[src/rtl/arb_pkg.sv]
// Shared definitions for the round-robin system-bus arbiter: FSM state encoding and
// the grant-index width helper (at least one bit, even for a single core).
package arb_pkg;

   typedef enum logic [1:0] {
      ST_RUN    = 2'd0,
      ST_HOLD   = 2'd1,
      ST_SWITCH = 2'd2,
      ST_SETTLE = 2'd3
   } arb_state_e;

   function automatic int gw(input int n);
      return (n <= 1) ? 1 : $clog2(n);
   endfunction

endpackage

[src/rtl/rr_next_pick.sv]
// Combinational successor pick: rotate from grant, first candidate wins; zero latency, no flow control.
// ARB_SKIP_IDLE_EN: candidates must have core_req set, else plain (grant+1) mod NCORES.
module rr_next_pick #(
   parameter int NCORES = 2,
   parameter int GW     = 1
) (
   input  logic [GW-1:0]     grant,
   input  logic [NCORES-1:0] core_req,
   output logic [GW-1:0]     next
);

`ifdef ARB_SKIP_IDLE_EN
   int   idx;
   logic found;

   // Falls back to the current owner when nobody else is asking, so no switch happens.
   always_comb begin
      next  = grant;
      idx   = 0;
      found = 1'b0;
      for (int k = 1; k < NCORES; k++) begin
         idx = (int'(grant) + k) % NCORES;
         if (!found && core_req[idx]) begin
            next  = GW'(idx);
            found = 1'b1;
         end
      end
   end
`else
   logic unused_core_req;
   assign unused_core_req = ^core_req;

   // True modulo so non-power-of-two counts wrap correctly; NCORES==1 yields grant.
   always_comb begin
      next = GW'((int'(grant) + 1) % NCORES);
   end
`endif

endmodule

[src/rtl/nbus_arbiter.sv]
// Time-sliced round-robin owner of the shared system bus; grant switches only at owner's idle point.
// Output mux/demux is combinational on grant; non-owners are always held busy. Option: ARB_SKIP_IDLE_EN.
module nbus_arbiter
   import arb_pkg::*;
#(
   parameter  int NCORES    = 2,
   parameter  int MW        = 150,
   parameter  int SW        = 98,
   parameter  int SLICE_MIN = 1,
   localparam int GW        = gw(NCORES)
) (
   input  logic                 CLK,
   input  logic                 RST_X,
   input  logic                 init_done,
   input  logic                 sys_busy,
   input  logic [NCORES-1:0]    core_idle,
   input  logic [NCORES-1:0]    core_req,
   input  logic [NCORES*MW-1:0] m_bundle,
   input  logic [SW-1:0]        s_resp,
   output logic [MW-1:0]        bus_bundle,
   output logic [NCORES*SW-1:0] core_resp,
   output logic [NCORES-1:0]    core_busy,
   output logic [GW-1:0]        grant
);

   arb_state_e    state_q, state_d;
   logic [GW-1:0] grant_q, grant_d;
   logic [7:0]    cnt_q, cnt_d;
   logic [GW-1:0] next;

   rr_next_pick #(
      .NCORES (NCORES),
      .GW     (GW)
   ) u_pick (
      .grant    (grant_q),
      .core_req (core_req),
      .next     (next)
   );

   always_ff @(posedge CLK or negedge RST_X) begin
      if (!RST_X) begin
         state_q <= ST_RUN;
         grant_q <= '0;
         cnt_q   <= '0;
      end else begin
         state_q <= state_d;
         grant_q <= grant_d;
         cnt_q   <= cnt_d;
      end
   end

   // Everything freezes while init_done is low, including a half-finished switch.
   always_comb begin
      state_d = state_q;
      grant_d = grant_q;
      cnt_d   = cnt_q;
      if (init_done) begin
         case (state_q)
            ST_RUN: begin
               if (core_idle[grant_q] && (next != grant_q)) state_d = ST_HOLD;
            end
            ST_HOLD: begin
               grant_d = next;
               state_d = ST_SWITCH;
            end
            ST_SWITCH: begin
               cnt_d   = '0;
               state_d = ST_SETTLE;
            end
            default: begin
               if (cnt_q < 8'(SLICE_MIN)) cnt_d = cnt_q + 8'd1;
               else                        state_d = ST_RUN;
            end
         endcase
      end
   end

   always_comb begin
      bus_bundle = m_bundle[int'(grant_q)*MW +: MW];
      core_resp  = '0;
      core_resp[int'(grant_q)*SW +: SW] = s_resp;
      core_busy  = '1;
      core_busy[grant_q] = ((state_q == ST_RUN) || (state_q == ST_SETTLE)) ? sys_busy : 1'b1;
   end

   assign grant = grant_q;

endmodule

[config.mk]
export PLATFORM = asap7
export DESIGN_NAME = nbus_arbiter
export DESIGN_NICKNAME = d
export VERILOG_FILES = /design/src/rtl/arb_pkg.sv /design/src/rtl/rr_next_pick.sv /design/src/rtl/nbus_arbiter.sv
export SDC_FILE = /design/constraint.sdc
export NUM_CORES = 1
export LEC_CHECK = 0
export ABC_CLOCK_PERIOD_IN_PS = 580
export BUFFER_PORTS_ARGS = -buffer_cell BUFx2_ASAP7_75t_R
export CAP_MARGIN = 20
export CORE_AREA = 3 3 22.7 22.9
export CORNER = TC
export CTS_CLUSTER_DIAMETER = 5
export DETAILED_ROUTE_END_ITERATION = 6
export DIE_AREA = 0 0 25.7 25.9
export SLEW_MARGIN = 30
export SYNTH_ARGS = -nofsm -noshare
export SYNTH_HDL_FRONTEND = slang
export SYNTH_SLANG_ARGS = --single-unit
[constraint.sdc]
# times in ps, capacitances in fF
create_clock -name CLK -period 580 [get_ports CLK]
set_input_delay 145 -clock CLK [delete_from_list [all_inputs] [get_ports CLK]]
set_output_delay 145 -clock CLK [all_outputs]
set_load 2 [all_outputs]
==> results of run 1 <==
cells in the mapped netlist, drive strengths merged:
cell type	number	share of area, %
OA21	3	0.56
NOR2	7	1.1
INV	6	0.53
XOR2	1	0.29
BUF	57	8.2
TIEHI	1	0.080
AND3	4	0.64
XNOR2	1	0.29
OR3	3	0.48
AND4	1	0.19
NAND2	1	0.16
DFFASRHQN	11	7.6
AND5	1	0.21
AO21	153	24
AND2	347	55
critical path, cell delays in order, from the launching register on:
cell	delay [ps]
DFFASRHQNx1_ASAP7_75t_R	71
BUFx24_ASAP7_75t_R	37
BUFx24_ASAP7_75t_R	30
AND2x2_ASAP7_75t_R	61
AO21x1_ASAP7_75t_R	27
BUFx2_ASAP7_75t_R	25
metrics by stage:
| stage | setup slack [ps] | total power (uW) | cell area (um^2) | utilization (%) | instances |
|---|---|---|---|---|---|
| floorplan | 248 | 707 | 55.3 | - | 607 |
| detailed placement | 172 | 1100 | 111 | 29.1 | 1456 |
| global route | 58.7 | 1180 | 113 | 29.5 | 1462 |
| finish | 67.0 | 1130 | 113 | 29.5 | 1462 |
| global placement | 178 | 1100 | 111 | 29.1 | 1456 |
| CTS | 118 | 1120 | 112 | 29.2 | 1460 |
logic make-up (layout without fill, tap and decap cells):
logic type / Yosys count / count (layout) / synth area share [%]
simple gates: 364 / 364 / 58.1
other cells: 1 / 11 / 0.0797
compound gates: 156 / 156 / 24.9
flops: 11 / 11 / 7.60
buf+inv: 63 / 774 / 8.71
xor+xnor: 2 / 2 / 0.584
cell usage in the layout (no fill, tap or decap):
cell                     netlist  layout
BUFx2_ASAP7_75t_R             40     753
AND2x2_ASAP7_75t_R           347     347
AO21x1_ASAP7_75t_R           153     153
DFFASRHQNx1_ASAP7_75t_R       11      11
TIEHIx1_ASAP7_75t_R            1      11
NOR2x1_ASAP7_75t_R             7       7
BUFx3_ASAP7_75t_R             15       6
INVx1_ASAP7_75t_R              5       5
AND3x1_ASAP7_75t_R             4       4
OR3x1_ASAP7_75t_R              3       3
OA21x2_ASAP7_75t_R             3       3
BUFx4_ASAP7_75t_R              0       3
BUFx6f_ASAP7_75t_R             1       3
BUFx24_ASAP7_75t_R             0       3
INVx5_ASAP7_75t_R              0       1
XOR2x2_ASAP7_75t_R             1       1
XNOR2x2_ASAP7_75t_R            1       1
AND4x1_ASAP7_75t_R             1       1
AND5x1_ASAP7_75t_R             1       1
NAND2x1_ASAP7_75t_R            1       1
area by class of cell:
class                   instances  share of cell area (%)
inverters                       6                   0.285
clock buffers                   4                   0.337
multi-input cells             522                    40.8
tie cells                      11                   0.428
flip-flops and latches         11                    3.71
well taps                     144                    3.73
repair buffers                764                    50.7
registers in the layout, summed over array words and instances (netlist names):
| name | cells |
|---|---|
| state_q | 2 |
| cnt_q | 8 |
| grant | 1 |
layer usage:
metal | vias up | routed length [um] | GRT usage, %
M4 | 463 | 1320 | 11.7
M3 | 971 | 1600 | 12.1
M2 | 3869 | 1200 | 11.6
M1 | 3325 | - | -
M7 | - | 0 | 0
M5 | 14 | 923 | 8.37
M6 | 14 | 0 | 0
how the worst max path moves through the flow:
stage,end,slack [ps],depth (start not counted)
after CTS,bus_bundle[142],118,4
after floorplan,bus_bundle[0],248,2
after detailed placement,bus_bundle[142],172,4
after global routing,bus_bundle[143],59,5
after global placement,bus_bundle[142],178,4
final,bus_bundle[142],67,5
where the power goes:
| group | switching [uW] | internal, uW | total (uW) |
|---|---|---|---|
| registers | 5.00 | 22.8 | 27.8 |
| clock network | 7.01 | 10.9 | 18.0 |
| logic | 520 | 560 | 1080 |
| total | 532 | 593 | 1130 |
==> results.ini, run 1 <==
[status]
run_status = finished, final reports clean

[clock_tree]
worst_skew_pair.late_latency_ps = 47
numClockSinks = 11
ctsResizeCount = 0
ctsRootBufferMaster = BUFx4_ASAP7_75t_R
clk_pin_slew_worst_paths_ps = 15
cts_hold_buffers = 0
htree_num_levels = 1
tritoncts.num_buffers = 3
post-cts-setup-buffer-count = 0
cts_tree = done
clock_path_buffers = 2

[setup_path]
crit_start = grant$_DFFE_PN0P_
worst_ep_arrival_time_ps = 368
timing.reg2reg.worst_path_depth = 6
crit-reg2reg-launch = grant$_DFFE_PN0P_
crit_path_end_kind = primary output
reg2reg_to = state_q[0]$_DFFE_PN0P_
cp_max_fo = 122
worst-setup-path-type = flip-flop to primary output
setup.worst_path.start_class = flip-flop
wp_data_required_ps = 435
r2r_setup_slack_ps = 291

[drt]
post-route-drc-count = 0
drt_pass1_iterations = 4
average_detailed_routed_wire_length_per_instance_um = 3.45
drt.antenna.violating_nets = 0
via_per_inst = 5.92
routed_wirelength_um = 5040
route.vias.total = 8656
initialDrtViolationCount = 174

[timing]
setup_violations = 0
finalCriticalPeriod_ps = 513
final_tns_setup_ps = 0
timing.slew.headroom_pct = 28.8
slew_viol_final = 0
fin_hold_ws_ps = 57.7
layout_worst_path_cycle_share_pct = 88.4
finalHoldViolations = 0
worst_slew_pin_slew_ps = 228
finalClockSkew_ps = 1.58
rsz0062_at_grt = no
maxClockFrequency_ghz = 1.95

[yosys]
post_synth.cell_area_avg_um2 = 0.0919
synth-seq-cells = 11
synth_area_um2 = 54.9
post_synthesis_cell_count = 597
ys_seq_area_share_pct = 7.60
yosysWarnings = 1
synth.lib_cells_used.distinct = 19

[worst_hold_path]
hold_path_startpoint = cnt_q[6]$_DFFE_PN0P_
hold_class = flip-flop to flip-flop
hold_depth = 1
hold-path-endpoint = cnt_q[6]$_DFFE_PN0P_

[power]
powerDensity_nw_per_um2 = 10000
ir_worst_vdd_mv = 2.46
power.static_leakage_uw = 0.105

[floorplanning]
die_area_um2 = 666
chipWidth_um = 25.7
initial_utilization_pct = 14.4
dieHeight_um = 25.9
top_level_ports = 755
fp-row-count = 72
core-area_um2 = 382

[place]
numPortBuffers = 752
place.detailed.hpwl_um = 4680
place.gp.congestion = 0.603

[layout]
areaGrowthSynthToFinish_pct = 105
insertedDiodeCount = 0
num-fill-cells = 1846
multi_input_area_um2 = 45.9
sequential_cell_area_um2 = 4.17
finish.net_count = 1725
drive_gt1_share_pct = 85.1

[global_routing]
globalRouteTotalUtil_pct = 8.49
grt_start_max_net_pins = 252
via_count_of_the_first_global_routing_pass = 8472
grt_pass1_wl_um = 6560
globalRouteOverflowTotal = 0

[flow_run]
number_of_max_cap_violations = 0

(Power assumes the default switching activity.)
==> run 2: changes to the inputs <==
--- a/config.mk
+++ b/config.mk
@@ -13,6 +13,7 @@
 export CTS_CLUSTER_DIAMETER = 5
 export DETAILED_ROUTE_END_ITERATION = 6
 export DIE_AREA = 0 0 25.7 25.9
+export PLACE_DENSITY_LB_ADDON = 0.05
 export SLEW_MARGIN = 30
 export SYNTH_ARGS = -nofsm -noshare
 export SYNTH_HDL_FRONTEND = slang
==> run 2 against run 1 <==
Sequential cell count unchanged. Clock skew about the same. Global-route usage increased by 1.5 points. Sequential power increased by 3%. Cell area decreased by 0.51%.
==> results.ini, run 2 (same netlist as run 1, synthesis figures left out) <==
[timing]
finalClockSkew_ps = 1.58  ; -0.00396 ps
timing.slew.headroom_pct = 48.7  ; +20 points
worst_slew_pin_slew_ps = 164  ; -63.9 ps
layout_worst_path_cycle_share_pct = 92.9  ; +4.4 points
setup_violations = 0  ; unchanged
slew_viol_final = 0  ; unchanged
maxClockFrequency_ghz = 1.86  ; -4.8%
final_tns_setup_ps = 0  ; unchanged
rsz0062_at_grt = no
fin_hold_ws_ps = 57.9  ; +0.185 ps
finalCriticalPeriod_ps = 539  ; +25.7 ps
finalHoldViolations = 0  ; unchanged

[floorplanning]
core-area_um2 = 382  ; unchanged
initial_utilization_pct = 14.4  ; unchanged
dieHeight_um = 25.9  ; unchanged
chipWidth_um = 25.7  ; unchanged
die_area_um2 = 666  ; unchanged
top_level_ports = 755  ; unchanged
fp-row-count = 72  ; unchanged

[clock_tree]
cts_tree = done
htree_num_levels = 1  ; unchanged
post-cts-setup-buffer-count = 0  ; unchanged
tritoncts.num_buffers = 3  ; unchanged
cts_hold_buffers = 0  ; unchanged
numClockSinks = 11  ; unchanged
ctsResizeCount = 0  ; unchanged
clock_path_buffers = 2  ; unchanged
clk_pin_slew_worst_paths_ps = 15  ; about the same
worst_skew_pair.late_latency_ps = 47  ; about the same
ctsRootBufferMaster = BUFx4_ASAP7_75t_R

[global_routing]
grt_start_max_net_pins = 252  ; unchanged
grt_use_m2_pct = 12.9  ; +1.3 points
globalRouteOverflowTotal = 0  ; unchanged
most_used_layer_global_route = M3
use_m4_pct = 12.6  ; +0.95 points
via_count_of_the_first_global_routing_pass = 8229  ; -2.9%
grt_pass1_wl_um = 7490  ; +14%
m3_usage_pct = 15.5  ; +3.5 points
globalRouteTotalUtil_pct = 10.0  ; +1.5 points

[setup_path]
slowest_stage_cell_cp = DFFASRHQNx1_ASAP7_75t_R
setup.worst_path.start_class = flip-flop
crit_path_end_kind = primary output
cp_slowest_stage_delay_ps = 79  ; +8 ps
cp_max_fo = 99  ; -19%
buffers_and_inverters_on_the_worst_path = 3  ; unchanged
r2r_setup_slack_ps = 301  ; +10 ps
wp_data_required_ps = 435  ; about the same
worst-setup-path-type = flip-flop to primary output
crit_chain = BUFx10, BUFx24, AND2x2, AO21x1, BUFx2
critical-path-top-delay-family = buffers and inverters
worst_ep_arrival_time_ps = 394  ; +26 ps

[layout]
commonest_non_fill_non_tap_cell_in_the_layout = BUFx2_ASAP7_75t_R
largest_register_ff_count = 8  ; unchanged
layout.cells.most_common_list = BUFx2_ASAP7_75t_R, AND2x2_ASAP7_75t_R, AO21x1_ASAP7_75t_R
post-route-cell-area_um2 = 112  ; -0.51%
drive_gt1_share_pct = 85.0  ; about the same
insertedDiodeCount = 0  ; unchanged
areaGrowthSynthToFinish_pct = 104
finish.net_count = 1721  ; -0.23%
largest_register = cnt_q

[drt]
post-route-drc-count = 0  ; unchanged
routed_wirelength_um = 5940  ; +18%
via_per_inst = 5.96  ; +0.65%
drt_pass1_iterations = 4  ; unchanged
average_detailed_routed_wire_length_per_instance_um = 4.07  ; +18%
drt.antenna.violating_nets = 0  ; unchanged
initialDrtViolationCount = 88  ; -49%
route.vias.total = 8688  ; +0.37%

[status]
run_status = finished, final reports clean

[place]
place.detailed.hpwl_um = 5430  ; +16%
place.gp.congestion = 0.604  ; about the same
dpl-instance-area_um2 = 111  ; -0.51%
numPortBuffers = 752  ; unchanged

[power]
powerDensity_nw_per_um2 = 10100  ; +0.74%
totalPowerFinal_uw = 1130  ; +0.23%
power.static_leakage_uw = 0.104  ; -0.76%
ir_worst_vdd_mv = 4.38  ; +78%

[worst_hold_path]
hold_class = flip-flop to flip-flop

[flow_run]
number_of_max_cap_violations = 0  ; unchanged

-- run 2: cell types whose count changed in the layout (fill, tap and decap cells not counted), sizes merged --
cell,delta
BUF,-4
-- run 2: path summary, 6_finish.rpt --
check,from,depth (start not counted),to
worst max-delay path,grant$_DFFE_PN0P_,5,bus_bundle[142]
worst min-delay path,cnt_q[6]$_DFFE_PN0P_,1,cnt_q[6]$_DFFE_PN0P_
worst max register to register,grant$_DFFE_PN0P_,6,state_q[0]$_DFFE_PN0P_
worst min register to register,cnt_q[6]$_DFFE_PN0P_,1,cnt_q[6]$_DFFE_PN0P_
max in group asynchronous,RST_X,1,cnt_q[2]$_DFFE_PN0P_
min in group asynchronous,RST_X,1,state_q[0]$_DFFE_PN0P_
-- run 2: power by group --
part	total, uW	internal (uW)	switching [uW]	leakage, uW
Clock	18.2	11.0	7.24	0.000426
Combinational	1080	547	534	0.102
Sequential	28.6	22.8	5.83	0.00172
-- run 2: metal layers --
metal,share of wire (%),wire [um]
M4,23,1370
M3,34,2040
M2,24,1430
M5,18,1070
M7,0.017,1
M6,0.52,31
-- run 2: area by class of cell --
class,count,area [um^2]
tap,144,4.20
sequential,11,4.17
multi-input combinational,522,45.9
clock buffer,4,0.379
timing repair buffer,760,56.5
inverter,6,0.335
fill,2073,270
tie,11,0.481
-- run 2: metrics by stage --
| stage | utilization, % | setup WS [ps] | cells |
|---|---|---|---|
| final | 29.3 | 41.3 | 1458 |
| after global placement | 29.0 | 145 | 1452 |
| after floorplan | - | 248 | 607 |
| after detailed placement | 29.0 | 145 | 1452 |
| after global routing | 29.3 | 59.0 | 1458 |
| after CTS | 29.1 | 91.4 | 1456 |
-- run 2: worst reg2reg max path, stage by stage (launching register included) --
cell and delay [ps]:
DFFASRHQNx1_ASAP7_75t_R 79, BUFx10_ASAP7_75t_R 46, BUFx24_ASAP7_75t_R 41, AND2x2_ASAP7_75t_R 48, AO21x1_ASAP7_75t_R 22, AND3x1_ASAP7_75t_R 17
AO21x1_ASAP7_75t_R 22
